<file path="src/rtl/sysu_parity_serial_rx.sv">
// Serial frame receiver: start(0), DATA_W data bits LSB-first, parity, stop(1).
// Samples the synchronized line at mid-bit, checks parity and flags framing errors.
module sysu_parity_serial_rx #(
    parameter int DATA_W       = 8,
    parameter int CLKS_PER_BIT = 16,
    parameter bit ODD          = 1'b0,
    parameter int Delay        = 0
) (
    input  logic              CLK,
    input  logic              CLR_n,
    input  logic              RXD,
    output logic [DATA_W-1:0] DATA_OUT,
    output logic              VALID,
    output logic              PERR,
    output logic              FERR,
    output logic              BUSY
);

    // state       | meaning
    // S_IDLE      | line idle, waiting for rs = 0
    // S_START     | timing to middle of start bit, glitch rejection
    // S_DATA      | sampling data bits LSB first
    // S_PARITY    | sampling parity bit
    // S_STOP      | sampling stop bit, publishing the frame
    // S_WAIT_IDLE | stop bit was 0, waiting for the line to return high
    typedef enum logic [2:0] {
        S_IDLE,
        S_START,
        S_DATA,
        S_PARITY,
        S_STOP,
        S_WAIT_IDLE
    } state_t;

    localparam int CNT_W = $clog2(CLKS_PER_BIT);
    localparam int IDX_W = (DATA_W > 1) ? $clog2(DATA_W) : 1;

    localparam logic [CNT_W-1:0] HALF_M1  = CNT_W'(CLKS_PER_BIT / 2 - 1);
    localparam logic [CNT_W-1:0] BIT_M1   = CNT_W'(CLKS_PER_BIT - 1);
    localparam logic [IDX_W-1:0] LAST_IDX = IDX_W'(DATA_W - 1);

    // Delay only exists for library compatibility; outputs here are zero-delay.
    if (DATA_W < 1 || DATA_W > 16 || CLKS_PER_BIT < 4 || (CLKS_PER_BIT % 2) != 0 || Delay < 0) begin : g_param_check
        $error("sysu_parity_serial_rx: illegal parameter combination");
    end

    state_t            r_state;
    logic              r_sync1;
    logic              r_rs;
    logic [CNT_W-1:0]  r_cnt;
    logic [IDX_W-1:0]  r_idx;
    logic [DATA_W-1:0] r_word;
    logic              r_acc;
    logic              r_perr_next;
    logic [DATA_W-1:0] r_data_out;
    logic              r_valid;
    logic              r_perr;
    logic              r_ferr;
    logic              r_busy;

    always_ff @(posedge CLK or negedge CLR_n) begin
        if (!CLR_n) begin
            r_sync1 <= 1'b1;
            r_rs    <= 1'b1;
        end else begin
            r_sync1 <= RXD;
            r_rs    <= r_sync1;
        end
    end

    always_ff @(posedge CLK or negedge CLR_n) begin
        if (!CLR_n) begin
            r_state     <= S_IDLE;
            r_cnt       <= '0;
            r_idx       <= '0;
            r_word      <= '0;
            r_acc       <= 1'b0;
            r_perr_next <= 1'b0;
            r_data_out  <= '0;
            r_valid     <= 1'b0;
            r_perr      <= 1'b0;
            r_ferr      <= 1'b0;
            r_busy      <= 1'b0;
        end else begin
            r_valid <= 1'b0;
            case (r_state)
                S_IDLE: begin
                    r_cnt <= '0;
                    if (!r_rs) begin
                        // The counter tracks cycles since the detect cycle, which itself is count 0.
                        r_state <= S_START;
                        r_cnt   <= CNT_W'(1);
                        r_busy  <= 1'b1;
                    end
                end
                S_START: begin
                    if (r_cnt == HALF_M1) begin
                        r_cnt <= '0;
                        if (r_rs) begin
                            r_state <= S_IDLE;
                            r_busy  <= 1'b0;
                        end else begin
                            r_state <= S_DATA;
                            r_idx   <= '0;
                            r_acc   <= 1'b0;
                        end
                    end else begin
                        r_cnt <= r_cnt + 1'b1;
                    end
                end
                S_DATA: begin
                    if (r_cnt == BIT_M1) begin
                        r_cnt         <= '0;
                        r_word[r_idx] <= r_rs;
                        r_acc         <= r_acc ^ r_rs;
                        if (r_idx == LAST_IDX) begin
                            r_state <= S_PARITY;
                        end else begin
                            r_idx <= r_idx + 1'b1;
                        end
                    end else begin
                        r_cnt <= r_cnt + 1'b1;
                    end
                end
                S_PARITY: begin
                    if (r_cnt == BIT_M1) begin
                        r_cnt       <= '0;
                        r_perr_next <= r_acc ^ r_rs ^ ODD;
                        r_state     <= S_STOP;
                    end else begin
                        r_cnt <= r_cnt + 1'b1;
                    end
                end
                S_STOP: begin
                    if (r_cnt == BIT_M1) begin
                        r_cnt      <= '0;
                        r_data_out <= r_word;
                        r_perr     <= r_perr_next;
                        r_ferr     <= ~r_rs;
                        r_valid    <= 1'b1;
                        if (r_rs) begin
                            r_state <= S_IDLE;
                            r_busy  <= 1'b0;
                        end else begin
                            r_state <= S_WAIT_IDLE;
                        end
                    end else begin
                        r_cnt <= r_cnt + 1'b1;
                    end
                end
                S_WAIT_IDLE: begin
                    r_cnt <= '0;
                    if (r_rs) begin
                        r_state <= S_IDLE;
                        r_busy  <= 1'b0;
                    end
                end
                default: begin
                    r_state <= S_IDLE;
                    r_cnt   <= '0;
                    r_busy  <= 1'b0;
                end
            endcase
        end
    end

    assign DATA_OUT = r_data_out;
    assign VALID    = r_valid;
    assign PERR     = r_perr;
    assign FERR     = r_ferr;
    assign BUSY     = r_busy;

endmodule

</file>
<file path="config.mk">
export PLATFORM = ihp-sg13g2
export DESIGN_NAME = sysu_parity_serial_rx
export DESIGN_NICKNAME = d
export VERILOG_FILES = /design/src/rtl/sysu_parity_serial_rx.sv
export SDC_FILE = /design/constraint.sdc
export NUM_CORES = 1
export LEC_CHECK = 0
export BUFFER_PORTS_ARGS = -buffer_cell sg13g2_buf_4
export CAP_MARGIN = 20
export CORE_AREA = 18 18 113 116
export DETAILED_ROUTE_END_ITERATION = 10
export DIE_AREA = 0 0 131 134
export HOLD_SLACK_MARGIN = 0.02
export MAX_ROUTING_LAYER = Metal4
export SLEW_MARGIN = 20
export SYNTH_ARGS = -nofsm -noshare
export SYNTH_HDL_FRONTEND = slang
export SYNTH_SLANG_ARGS = --single-unit
</file>
<file path="constraint.sdc">
create_clock -name CLK -period 2.5 [get_ports CLK]
set_input_delay 0.5 -clock CLK [delete_from_list [all_inputs] [get_ports CLK]]
set_output_delay 0.5 -clock CLK [all_outputs]
set_load 0.05 [all_outputs]
</file>
<file path="ihp-sg13g2_excerpts/config.mk">
# From ihp-sg13g2/config.mk (excerpt)
# The design's config.mk overrides what is set with ?=.
export DONT_USE_CELLS += \
sg13g2_lgcp_1 \
sg13g2_sighold \
sg13g2_slgcp_1 \
sg13g2_dfrbp_2
export CORE_MARGIN ?= 17.5
export PLACE_DENSITY ?= 0.65
export MIN_ROUTING_LAYER    ?= Metal2
export MAX_ROUTING_LAYER    ?= Metal5
</file>
<file path="ihp-sg13g2_excerpts/tech.lef">
# From ihp-sg13g2/lef/sg13g2_tech.lef (excerpt)
LAYER Metal2
  TYPE ROUTING ;
  DIRECTION VERTICAL ;
  PITCH 0.48 ;
  WIDTH 0.20 ;
END Metal2
LAYER Metal3
  TYPE ROUTING ;
  DIRECTION HORIZONTAL ;
  PITCH 0.42 ;
  WIDTH 0.20 ;
END Metal3
LAYER Metal4
  TYPE ROUTING ;
  DIRECTION VERTICAL ;
  PITCH 0.48 ;
  WIDTH 0.20 ;
END Metal4
LAYER Metal5
  TYPE ROUTING ;
  DIRECTION HORIZONTAL ;
  PITCH 0.42 ;
  WIDTH 0.20 ;
END Metal5
# From ihp-sg13g2/lef/sg13g2_stdcell.lef (excerpt)
SITE CoreSite
  CLASS CORE ;
  SIZE 0.48 BY 3.78 ;
END CoreSite
</file>
<file path="ihp-sg13g2_excerpts/setRC.tcl">
# From ihp-sg13g2/setRC.tcl (excerpt)
# kohm/um and pF/um, for estimates until the routed wires are extracted.
set_layer_rc -layer Metal2 -resistance 2.53519E-03 -capacitance 1.69121E-04
set_layer_rc -layer Metal3 -resistance 1.54329E-03 -capacitance 1.82832E-04
set_layer_rc -layer Metal4 -resistance 6.31424E-04 -capacitance 1.66454E-04
set_layer_rc -layer Metal5 -resistance 6.84051E-04 -capacitance 8.57431E-05
set_wire_rc -signal -resistance 2.07259E-03 -capacitance 1.73072E-04
set_wire_rc -clock -resistance 2.48603E-03 -capacitance 1.44812E-04
</file>
<file path="ihp-sg13g2_excerpts/cells.lib">
/* Excerpt of the cell library that the flow read, with its values unchanged. It holds, for a
   selection of cell families, the type with the most instances after synthesis of run 1. Some cells
   of the worst setup path after layout of run 1 are included. Delay tables are given for some arcs
   of that path. The other tables are samples, cut to their first index points. Everything else is
   left out. */
/* ihp-sg13g2/lib/sg13g2_stdcell_typ_1p20V_25C.lib */
library (sg13g2_stdcell_typ_1p20V_25C) {
  delay_model : table_lookup;
  capacitive_load_unit (1,pf);
  leakage_power_unit : "1pW";
  time_unit : "1ns";
  voltage_unit : "1V";
  nom_temperature : 25;
  nom_voltage : 1.2;
  operating_conditions (sg13g2_stdcell_typ_1p20V_25C) {
    process : 1;
    temperature : 25;
    voltage : 1.2;
  }
  lu_table_template (TIMING_DELAY_7x7ds1) {
    variable_1 : input_net_transition;
    variable_2 : total_output_net_capacitance;
  }
  power_lut_template (passive_POWER_7x1ds1) {
    variable_1 : input_transition_time;
  }
  cell (sg13g2_dfrbpq_1) {
    area : 48.9888;
    cell_leakage_power : 510.516;
    pin (Q) {
      direction : "output";
      function : "IQ";
      max_capacitance : 0.3;
    }
    pin (CLK) {
      direction : "input";
      capacitance : 0.00276968;
      internal_power () {
        rise_power (passive_POWER_7x1ds1) {
          index_1 ("0.0186, 0.0966");
          values ( \
            "0.0110468, 0.0106605" \
          );
        }
      }
    }
    pin (D) {
      direction : "input";
      capacitance : 0.00141962;
    }
    pin (RESET_B) {
      direction : "input";
      capacitance : 0.00508666;
    }
    ff (IQ,IQN) {
      clear : "RESET_B'";
      clocked_on : "CLK";
      next_state : "D";
    }
  }
  cell (sg13g2_mux2_1) {
    area : 18.144;
    cell_leakage_power : 246.339;
    pin (X) {
      direction : "output";
      function : "(!S*A0)+(S*A1)";
      max_capacitance : 0.3;
    }
    pin (A0) {
      direction : "input";
      capacitance : 0.00278055;
    }
    pin (A1) {
      direction : "input";
      capacitance : 0.00288461;
    }
    pin (S) {
      direction : "input";
      capacitance : 0.00505031;
    }
  }
  cell (sg13g2_nand3_1) {
    area : 9.072;
    cell_leakage_power : 87.1848;
    pin (Y) {
      direction : "output";
      function : "!(A*B*C)";
      max_capacitance : 0.3;
      timing () {
        related_pin : "C";
        timing_sense : negative_unate;
        timing_type : combinational;
        cell_fall (TIMING_DELAY_7x7ds1) {
          index_1 ("0.0186, 0.0966, 0.174, 0.3294, 0.6408, 1.263, 2.5074");
          index_2 ("0.001, 0.0234, 0.039, 0.0648, 0.108, 0.18, 0.3");
          values ( \
            "0.0571511, 0.192513, 0.285443, 0.439264, 0.696317, 1.12471, 1.839", \
            "0.0828929, 0.223763, 0.317191, 0.471129, 0.728545, 1.15743, 1.87152", \
            "0.099889, 0.250183, 0.344842, 0.499122, 0.756678, 1.18554, 1.8998", \
            "0.123249, 0.295429, 0.395541, 0.55316, 0.811579, 1.24064, 1.95658", \
            "0.153729, 0.37037, 0.482429, 0.65214, 0.919915, 1.35218, 2.06685", \
            "0.191117, 0.4857, 0.621321, 0.817591, 1.11162, 1.56554, 2.29138", \
            "0.248953, 0.650458, 0.832689, 1.07665, 1.42319, 1.93123, 2.70611" \
          );
        }
      }
    }
    pin (A) {
      direction : "input";
      capacitance : 0.00287977;
    }
    pin (B) {
      direction : "input";
      capacitance : 0.00300949;
    }
    pin (C) {
      direction : "input";
      capacitance : 0.00297917;
    }
  }
  cell (sg13g2_nor4_2) {
    area : 21.7728;
    pin (Y) {
      direction : "output";
      function : "!(A+B+C+D)";
      max_capacitance : 0.6;
      timing () {
        related_pin : "C";
        timing_sense : negative_unate;
        timing_type : combinational;
        cell_rise (TIMING_DELAY_7x7ds1) {
          index_1 ("0.0186, 0.0966, 0.174, 0.3294, 0.6408, 1.263, 2.5074");
          index_2 ("0.001, 0.0468, 0.078, 0.1296, 0.216, 0.36, 0.6");
          values ( \
            "0.0914896, 0.366506, 0.550948, 0.855455, 1.36546, 2.2153, 3.6316", \
            "0.115165, 0.392629, 0.577629, 0.883228, 1.39341, 2.24354, 3.6603", \
            "0.13108, 0.416917, 0.602156, 0.908036, 1.41844, 2.26848, 3.6865", \
            "0.153907, 0.466131, 0.653109, 0.959166, 1.47017, 2.32141, 3.73868", \
            "0.184139, 0.555214, 0.753106, 1.06475, 1.57717, 2.42881, 3.84633", \
            "0.230443, 0.693614, 0.92144, 1.25852, 1.78741, 2.64101, 4.05772", \
            "0.308915, 0.898428, 1.17894, 1.57503, 2.16212, 3.05847, 4.48963" \
          );
        }
      }
    }
    pin (A) {
      direction : "input";
      capacitance : 0.00575888;
    }
    pin (B) {
      direction : "input";
      capacitance : 0.00571716;
    }
    pin (C) {
      direction : "input";
      capacitance : 0.00567206;
    }
    pin (D) {
      direction : "input";
      capacitance : 0.00553397;
    }
  }
  cell (sg13g2_o21ai_1) {
    area : 9.072;
    cell_leakage_power : 126.64;
    pin (Y) {
      direction : "output";
      function : "!((A1+A2)*B1)";
      max_capacitance : 0.3;
    }
    pin (A1) {
      direction : "input";
      capacitance : 0.00337155;
    }
    pin (A2) {
      direction : "input";
      capacitance : 0.0033406;
    }
    pin (B1) {
      direction : "input";
      capacitance : 0.00320963;
    }
  }
}
</file>
======== Use of the excerpt's cells after synthesis of run 1 ========
cells by type
  cell type         count  total area (um^2)
  dfrbpq_1          34     1665.6
  mux2_1            19     344.7
  nand3_1           12     108.9
  o21ai_1           9      81.6
  nor4_2            1      21.8
  other types (21)  70     665.8
  all cells         145    2888.4

======== Worst setup path after layout of run 1, arc by arc ========
Loads are pin plus wire capacitance. Wire resistance can move a delay away from a plain table lookup.
start of the path
  path type ............................... reg-to-reg
  clock arrival at the launching flip-flop .. 0.2189 ns
arcs
  cell type  arc     transitions  wire delay to the input (ns)  slew at the input (ns)  fanout  output load (pF)  cell delay (ns)  output arrival (ns)
  dfrbpq_1   CLK->Q  rise->rise   0.0000                        0.0389                  6       0.0260            0.2385           0.4574
  nand4_1    B->Y    rise->fall   0.0003                        0.1112                  6       0.0298            0.3370           0.7947
  nor4_2     C->Y    fall->rise   0.0003                        0.3467                  6       0.0259            0.3269           1.1219
  nand3_1    C->Y    rise->fall   0.0003                        0.2925                  1       0.0059            0.1542           1.2764
  mux2_1     S->X    fall->rise   0.0001                        0.0938                  1       0.0020            0.1507           1.4271
end of the path
  data arrival time ....................... 1.4271 ns
  data required time ...................... 2.6062 ns
  slack ................................... 1.1791 ns

==> results.yml, run 1 <==
placed_design:
  routabilityCongestion: 0.565
  io_buffer_count: 14
  dp_hpwl_um: 2960
  dp_cells: 162
  dpl_worst_slack_ns: 1.19
  place_area_sq_mm: 0.00310
critical_path:
  crit_type: "register to register"
  crit_path_max_fanout: 6
  cp_slowest_cell: "nand4_1"
  endpoint_kind: "register"
  max_stage_delay_ns: 0.34
  crit_required_ns: 2.61
  crit_buf_inv: 0
  cp_top_family: "simple AND/OR/NAND/NOR gates"
  crit_arrival_ns: 1.43
  start_kind: "register"
  worstPathCellList: "nand4_1, nor4_2, nand3_1, mux2_1"
synthesis:
  ys.flop_type: "dfrbpq_1"
  synth_seq_cells: 34
  synth_cells: 145
  yosys-top-cells-area: "dfrbpq_1, mux2_1, nand3_1, o21ai_1, nor2_1"
  synth.largest_area_cell: "dfrbpq_1"
  avgSynthCellArea_sq_um: 19.9
  netlist_area_sq_mm: 0.00289
  synth_fp_nets: 148
  yosys.cell_count.top_type: "dfrbpq_1"
  synthTopCellsByCount: "dfrbpq_1, mux2_1, nand3_1, nor2_1, o21ai_1"
  yosysUniqueCellTypes: 26
  ys_seq_area_frac: 0.577
  synth_warnings: 1
  synth.top_cell.area_share: 0.577
clock_tree:
  cts_resized: 0
  cts_setup_buffers: 0
  clock-sinks: 34
  holdBufCountCts: 0
  root_buffer: "buf_4"
  path_clk_slew_ns: 0.04
  cts_tree: "done"
  insertion_delay_ns: 0.22
  numCtsBuffers: 9
  cts_max_level: 3
  cts_max_path_buffers: 2
run:
  drv_cap: 0
sta:
  grt_setup_unrepaired: "no"
  hold_viol_final: 0
  period_minus_slack_ns: 1.32
  whs_ns: 0.195
  drv_fanout: 0
  worst_slew_pin_slew_ns: 0.347
  finalSetupViolations: 0
  tns_ns: 0
  max_freq_mhz: 757
  setup_ws_ns: 1.18
  slew_headroom: 0.862
  fin_crit_sh: 0.528
  fin_skew_ns: 0.00538
  drv_slew: 0
global_route:
  antenna_found_initial: 0
  track_usage: 0.0495
  grt_overflow: 0
  first_global_vias: 1113
  grt_pass1_wl_um: 6600
  grt_start_max_net_pins: 9
floorplan:
  core_area_sq_mm: 0.00894
  fp.dieArea_sq_mm: 0.0176
  die_h_um: 134
  fp.dieW_um: 131
  ioPinCount: 15
  start_util: 0.323
  num_rows: 25
  n_tap_cell: 0
status:
  outcome: "finished clean"
finish:
  fin_area_sq_mm: 0.00326
  drive_gt1_frac: 0.136
  final_util: 0.365
  nets: 176
  antenna_cells: 0
  stdcell_count: 177
  area_growth_pct: 12.9
route:
  detail-route-antenna-nets: 0
  wl_per_cell_um: 23.0
  via_count: 1051
  first_pass_iters: 3
  vias_per_cell: 5.94
  drt_wl_total_um: 4070
  drt_iter0_drc: 25
  post-route-drc-count: 0
power_and_ir_drop:
  pwr-share-comb: 0.167
  power_mw: 1.37
  switching_power_mw: 0.304
  p_per_area_mw_per_mm2: 420
  sw_frac_of_total: 0.222
  cellLeakagePower_nw: 368
  internal-power_mw: 1.06
  ir_drop_mv: 3.29
  seqPwrFrac: 0.638
  clkPwrFrac: 0.195
min_path:
  hp-class: "register to register"
cells in the final DEF, fill, tap and decap left out, types with 4 or more instances in the layout:
| cell type | n |
|---|---|
| o21ai_1 | 9 |
| mux2_1 | 19 |
| buf_4 | 23 |
| buf_1 | 11 |
| nor2_1 | 9 |
| inv_1 | 13 |
| nand2b_1 | 6 |
| nand3_1 | 12 |
| nand3b_1 | 4 |
| dfrbpq_1 | 34 |
| nand2_1 | 6 |
| nor3_1 | 4 |
area by class of cell:
cell class / instances / area, sq um
fillers: 581 / 5680
flip-flops and latches: 34 / 1670
multi-input cells: 96 / 1110
repair buffers: 25 / 283
clock buffers: 9 / 131
inverters: 7 / 38.1
clock inverters: 6 / 32.7
worst paths after layout:
path | start | end | slack [ns] | cells after the start
max reg2reg | r_cnt[0]$_DFF_PN0_ | r_word[0]$_DFFE_PN0P_ | 1.18 | 4
max | r_cnt[0]$_DFF_PN0_ | r_word[0]$_DFFE_PN0P_ | 1.18 | 4
max in group asynchronous | CLR_n | DATA_OUT[7]$_DFFE_PN0P_ | 1.52 | 3
min reg2reg | r_sync1$_DFF_PN1_ | r_rs$_DFF_PN1_ | 0.20 | 0
min | r_sync1$_DFF_PN1_ | r_rs$_DFF_PN1_ | 0.20 | 0
min in group asynchronous | CLR_n | r_state[2]$_DFFE_PN0P_ | 0.48 | 1
power groups by stage:
stage	logic (mW)	clock network (mW)	registers, mW
global route	0.255	0.299	0.880
global placement	0.226	0	0.879
floorplan	0.186	0	0.878
finish	0.228	0.267	0.873
CTS	0.230	0.277	0.872
detailed placement	0.227	0	0.882
state kept, by name, summed over array words and instances, names as in the netlist:
| name | count |
|---|---|
| r_word | 8 |
| VALID | 1 |
| PERR | 1 |
| BUSY | 1 |
| FERR | 1 |
| r_sync1 | 1 |
| r_cnt | 4 |
| r_state | 3 |
| r_idx | 3 |
| r_rs | 1 |
| DATA_OUT | 8 |
| r_perr_next | 1 |
| r_acc | 1 |
routing by layer:
metal	wire, um	GRT usage	vias up
Metal5	0	-	-
Metal4	46	0.00248	0
Metal3	1970	0.0657	6
Metal2	2050	0.0741	449
Metal1	-	-	596
logic make-up (layout without fill, tap and decap cells):
group,after synthesis,after routing,synth area share
and+or+nand+nor,53,53,0.173
xor gates and xnor gates,5,5,0.0251
buffers and inverters,15,47,0.0389
DFF,34,34,0.577
muxes,19,19,0.119
AOI/OAI and AO/OA,19,19,0.0672
Power figures use the tool's default switching activity.
==> run 2: changes to the inputs <==
--- a/config.mk
+++ b/config.mk
@@ -5,6 +5,7 @@
 export SDC_FILE = /design/constraint.sdc
 export NUM_CORES = 1
 export LEC_CHECK = 0
+export ABC_AREA = 1
 export BUFFER_PORTS_ARGS = -buffer_cell sg13g2_buf_4
 export CAP_MARGIN = 20
 export CORE_AREA = 18 18 113 116
==> constraint.sdc (replaced) <==
create_clock -name CLK -period 1.23 [get_ports CLK]
set_input_delay 0.246 -clock CLK [delete_from_list [all_inputs] [get_ports CLK]]
set_output_delay 0.246 -clock CLK [all_outputs]
set_load 0.05 [all_outputs]
==> results.yml, run 2 <==
status:
  outcome: "finished clean"
route:
  wl_metal2_um: 2190
  wl_per_cell_um: 20.7
  drt_wl_total_um: 4140
  dr_wl_metal4_um: 49
  drt_iter0_drc: 64
  first_pass_iters: 4
  post-route-drc-count: 0
  vias_per_cell: 5.85
  detail-route-antenna-nets: 0
  via_count: 1169
  wl_metal3_um: 1890
power_and_ir_drop:
  switching_power_mw: 0.621
  pwr-share-comb: 0.159
  p_per_area_mw_per_mm2: 829
  cellLeakagePower_nw: 369
  seqPwrFrac: 0.634
  power_mw: 2.68
  clkPwrFrac: 0.207
  ir_drop_mv: 8.29
  sw_frac_of_total: 0.231
  internal-power_mw: 2.06
finish:
  nets: 199
  drive_gt1_frac: 0.170
  final_cell_mix: "nand2_1, dfrbpq_1, buf_4"
  layout_commonest_cell: "nand2_1"
  fin_area_sq_mm: 0.00324
  stdcell_count: 200
  antenna_cells: 0
  area_growth_pct: 13.3
global_route:
  grt_pass1_wl_um: 6800
  antenna_found_initial: 0
  first_global_vias: 1205
  grt_start_max_net_pins: 9
  track_usage: 0.0493
  grt_overflow: 0
placed_design:
  place_area_sq_mm: 0.00307
  routabilityCongestion: 0.551
  dp_hpwl_um: 3100
  io_buffer_count: 14
  dp_cells: 185
sta:
  fin_skew_ns: 0.00633
  finalSetupViolations: 0
  grt_setup_unrepaired: "no"
  hold_viol_final: 0
  worst_slew_pin_slew_ns: 0.225
  period_minus_slack_ns: 1.11
  fin_crit_sh: 0.902
  tns_ns: 0
  max_freq_mhz: 902
  drv_slew: 0
  slew_headroom: 0.910
  drv_fanout: 0
clock_tree:
  cts_max_level: 3
  root_buffer: "buf_4"
  holdBufCountCts: 0
  numCtsBuffers: 9
  insertion_delay_ns: 0.22
  clock-sinks: 34
  path_clk_slew_ns: 0.04
  cts_setup_buffers: 0
  cts_resized: 0
  cts_max_path_buffers: 2
  cts_tree: "done"
floorplan:
  die_h_um: 134
  n_tap_cell: 0
  ioPinCount: 15
  start_util: 0.320
  core_area_sq_mm: 0.00894
  fp.dieArea_sq_mm: 0.0176
  num_rows: 25
  fp.dieW_um: 131
synthesis:
  synth.largest_area_cell: "dfrbpq_1"
  synth_cells: 166
  synth_seq_cells: 34
  netlist_area_sq_mm: 0.00286
  synth_warnings: 1
  ys_seq_area_frac: 0.583
  synth_fp_nets: 169
  ys.flop_type: "dfrbpq_1"
  yosys.cell_count.top_type: "nand2_1"
  synth.top_cell.area_share: 0.583
  avgSynthCellArea_sq_um: 17.2
  synthTopCellsByCount: "nand2_1, dfrbpq_1, o21ai_1, inv_1, nor2_1"
  yosys-top-cells-area: "dfrbpq_1, nand2_1, mux2_1, o21ai_1, nand3_1"
  yosysUniqueCellTypes: 20
critical_path:
  start_kind: "register"
  cp_slowest_cell: "dfrbpq_1"
  crit_path_max_fanout: 8
  crit_type: "register to register"
  endpoint_kind: "register"
  max_stage_delay_ns: 0.28
  worstPathCellList: "inv_1, nor3_2, nand2_2, buf_2, mux2_1"
  crit_arrival_ns: 1.21
  crit_required_ns: 1.33
min_path:
  hp-class: "input pin to register"
run:
  drv_cap: 0
[run 2: cell families (layout without fill, tap and decap cells)]
kind of cell	Yosys count	count (layout)	synth area share
mux	9	9	0.0572
simple gates	85	85	0.249
flops	34	34	0.583
buf+inv	18	52	0.0451
xor+xnor	1	1	0.00508
compound gates	19	19	0.0604
[run 2: layer usage]
layer / track usage / vias up / part of all wire
Metal1: - / 637 / -
Metal4: 0 / 0 / 0.012
Metal2: 0.0942 / 520 / 0.53
Metal3: 0.0523 / 12 / 0.46
Metal5: - / - / 0
[run 2: area by class of cell]
cell class	instances	area [sq um]
Clock buffer	9	131
Clock inverter	6	32.7
Fill cell	585	5700
Inverter	15	83.5
Multi-Input combinational cell	114	1060
Sequential cell	34	1670
Timing Repair Buffer	22	263
[run 2: metrics by stage]
stage	util	hold slack, ns	setup WS (ns)
2_1_floorplan	-	0.184	0.320
3_3_place_gp	0.344	0.185	0.173
3_5_place_dp	0.344	0.187	0.142
4_1_cts	0.362	0.129	0.128
5_1_grt	0.362	0.123	0.00775
6_report	0.362	0.135	0.121
[run 2: worst paths after layout]
check                                            start                 endpoint  slack (ns)  cells after the start
worst max-delay path            r_state[2]$_DFFE_PN0P_  DATA_OUT[2]$_DFFE_PN0P_        0.12                      5
max in group asynchronous                        CLR_n  DATA_OUT[7]$_DFFE_PN0P_        0.70                      2
worst max register to register  r_state[2]$_DFFE_PN0P_  DATA_OUT[2]$_DFFE_PN0P_        0.12                      5
min in group asynchronous                        CLR_n    r_word[5]$_DFFE_PN0P_        0.23                      1
worst min register to register       r_sync1$_DFF_PN1_           r_rs$_DFF_PN1_        0.20                      0
worst min-delay path                               RXD        r_sync1$_DFF_PN1_        0.14                      2
[run 2: worst max-delay path, delay by kind of cell (launching register included)]
family                 cells  cell delay, ns
buffers and inverters      2            0.27
DFF                        1            0.28
and+or+nand+nor            2            0.30
muxes                      1            0.15
[run 2: power groups by stage]
stage,clock network (mW),logic [mW],registers (mW)
5_1_grt,0.615,0.494,1.71
2_1_floorplan,0,0.332,1.72
3_5_place_dp,0,0.426,1.72
6_report,0.556,0.426,1.70
4_1_cts,0.574,0.429,1.70
3_3_place_gp,0,0.422,1.72
==> run 3: changes to the inputs <==
--- a/config.mk
+++ b/config.mk
@@ -8,9 +8,10 @@
 export ABC_AREA = 1
 export BUFFER_PORTS_ARGS = -buffer_cell sg13g2_buf_4
 export CAP_MARGIN = 20
-export CORE_AREA = 18 18 113 116
+export CORE_AREA = 18 18 104 107
 export DETAILED_ROUTE_END_ITERATION = 10
-export DIE_AREA = 0 0 131 134
+export DIE_AREA = 0 0 122 125
+export GPL_TIMING_DRIVEN = 0
 export HOLD_SLACK_MARGIN = 0.02
 export MAX_ROUTING_LAYER = Metal4
 export SLEW_MARGIN = 20
==> results.yml, run 3 (same netlist as run 2, synthesis figures left out) <==
power_and_ir_drop:
  power_mw: 2.73
  cellLeakagePower_nw: 276
  p_per_area_mw_per_mm2: 823
  ir_drop_mv: 8.15
sta:
  grt_setup_unrepaired: "no"
  setup_ws_ns: 0.119
  finalSetupViolations: 0
  max_freq_mhz: 900
  fin_skew_ns: 0.00718
  whs_ns: 0.132
  worst_slew_pin_slew_ns: 0.231
  slew_headroom: 0.908
  fin_crit_sh: 0.903
  drv_fanout: 0
  period_minus_slack_ns: 1.11
  hold_viol_final: 0
  tns_ns: 0
  drv_slew: 0
finish:
  final_util: 0.446
  fin_area_sq_mm: 0.00331
  nets: 204
  final_cell_mix: "nand2_1, dfrbpq_1, buf_4"
  antenna_cells: 0
  final.fill_count: 438
  layout_commonest_cell: "nand2_1"
  area_growth_pct: 16.1
  stdcell_count: 205
  drive_gt1_frac: 0.200
global_route:
  antenna_found_initial: 0
  first_global_vias: 1223
  grt_start_max_net_pins: 9
  track_usage: 0.0594
  grt_overflow: 0
  grt_pass1_wl_um: 7030
critical_path:
  crit_type: "register to register"
  cpMostUsedCell: "nand2_2"
  ff2ff_setup_slack_ns: 0.12
  endpoint_kind: "register"
  cp_slowest_cell: "dfrbpq_1"
  crit_buf_inv: 2
  worstPathCellList: "nand2_2, nor3_2, nand2_2, buf_4, buf_2, mux2_1"
  max_stage_delay_ns: 0.22
  start_kind: "register"
  crit_arrival_ns: 1.22
  crit_path_max_fanout: 8
  cp_top_family: "simple AND/OR/NAND/NOR gates"
  crit_required_ns: 1.33
route:
  vias_per_cell: 5.69
  detail-route-antenna-nets: 0
  via_count: 1166
  drt_iter0_drc: 79
  drt_wl_total_um: 4130
  wl_per_cell_um: 20.2
  post-route-drc-count: 0
  first_pass_iters: 4
floorplan:
  start_util: 0.384
  core_area_sq_mm: 0.00743
  fp.dieW_um: 122
  n_tap_cell: 0
  ioPinCount: 15
  die_h_um: 125
  num_rows: 23
  fp.dieArea_sq_mm: 0.0153
clock_tree:
  insertion_delay_ns: 0.23
  cts_tree: "done"
  clock-sinks: 34
  numCtsBuffers: 9
  cts_max_level: 3
  root_buffer: "buf_4"
  holdBufCountCts: 0
  path_clk_slew_ns: 0.05
  cts_max_path_buffers: 2
status:
  outcome: "finished clean"
placed_design:
  place_area_sq_mm: 0.00312
  dp_hpwl_um: 3080
  dp_cells: 189
  dpl_worst_slack_ns: -0.0439
  routabilityCongestion: 0.547
  io_buffer_count: 14
min_path:
  hp-class: "input pin to register"
run:
  drv_cap: 0
-- run 3: cell count changes in the layout (fill, tap and decap cells not counted), sizes merged --
cell / previous run / this run
buf: 31 / 36
-- run 3: layout make-up --
| cell class | count | area [sq um] | share of cell area |
|---|---|---|---|
| multi-input combinational | 114 | 1080 | 0.325 |
| timing repair buffer | 24 | 279 | 0.0843 |
| clock inverter | 6 | 32.7 | 0.00985 |
| buffer | 3 | 45.4 | 0.0137 |
| inverter | 15 | 83.5 | 0.0252 |
| sequential | 34 | 1670 | 0.503 |
| clock buffer | 9 | 131 | 0.0394 |
-- run 3: worst paths after layout --
| check | start | end | cells after the start |
|---|---|---|---|
| worst max-delay path | r_cnt[0]$_DFF_PN0_ | DATA_OUT[5]$_DFFE_PN0P_ | 6 |
| min in group asynchronous | CLR_n | r_word[2]$_DFFE_PN0P_ | 3 |
| worst max register to register | r_cnt[0]$_DFF_PN0_ | DATA_OUT[5]$_DFFE_PN0P_ | 6 |
| worst min register to register | r_sync1$_DFF_PN1_ | r_rs$_DFF_PN1_ | 0 |
| worst min-delay path | RXD | r_sync1$_DFF_PN1_ | 2 |
| max in group asynchronous | CLR_n | DATA_OUT[2]$_DFFE_PN0P_ | 3 |
-- run 3: power by group --
part           switching, mW  total (mW)  internal [mW]
clock                  0.267       0.550          0.282
sequential            0.0572        1.69           1.63
combinational          0.295       0.487          0.192
-- run 3: repair_timing --
item | CTS | global route
setup buffers | 1 | 0
endpoints found under the setup margin | 6 | 20
pin swaps | 1 | 0
gates resized for setup | 0 | 6
-- run 3: per-layer routing --
metal / global-route usage / wire length [um] / up-vias
Metal1: - / - / 646
Metal2: 0.108 / 2210 / 510
Metal3: 0.0679 / 1870 / 10
Metal4: 0 / 53 / 0
Metal5: - / 0 / -
-- run 3: worst register-to-register path, delay by kind of cell (launching register included) --
family                 cells  stage delay (ns)
buffers and inverters      2             0.24
muxes                      1             0.15
and+or+nand+nor            3             0.38
DFF                        1             0.22
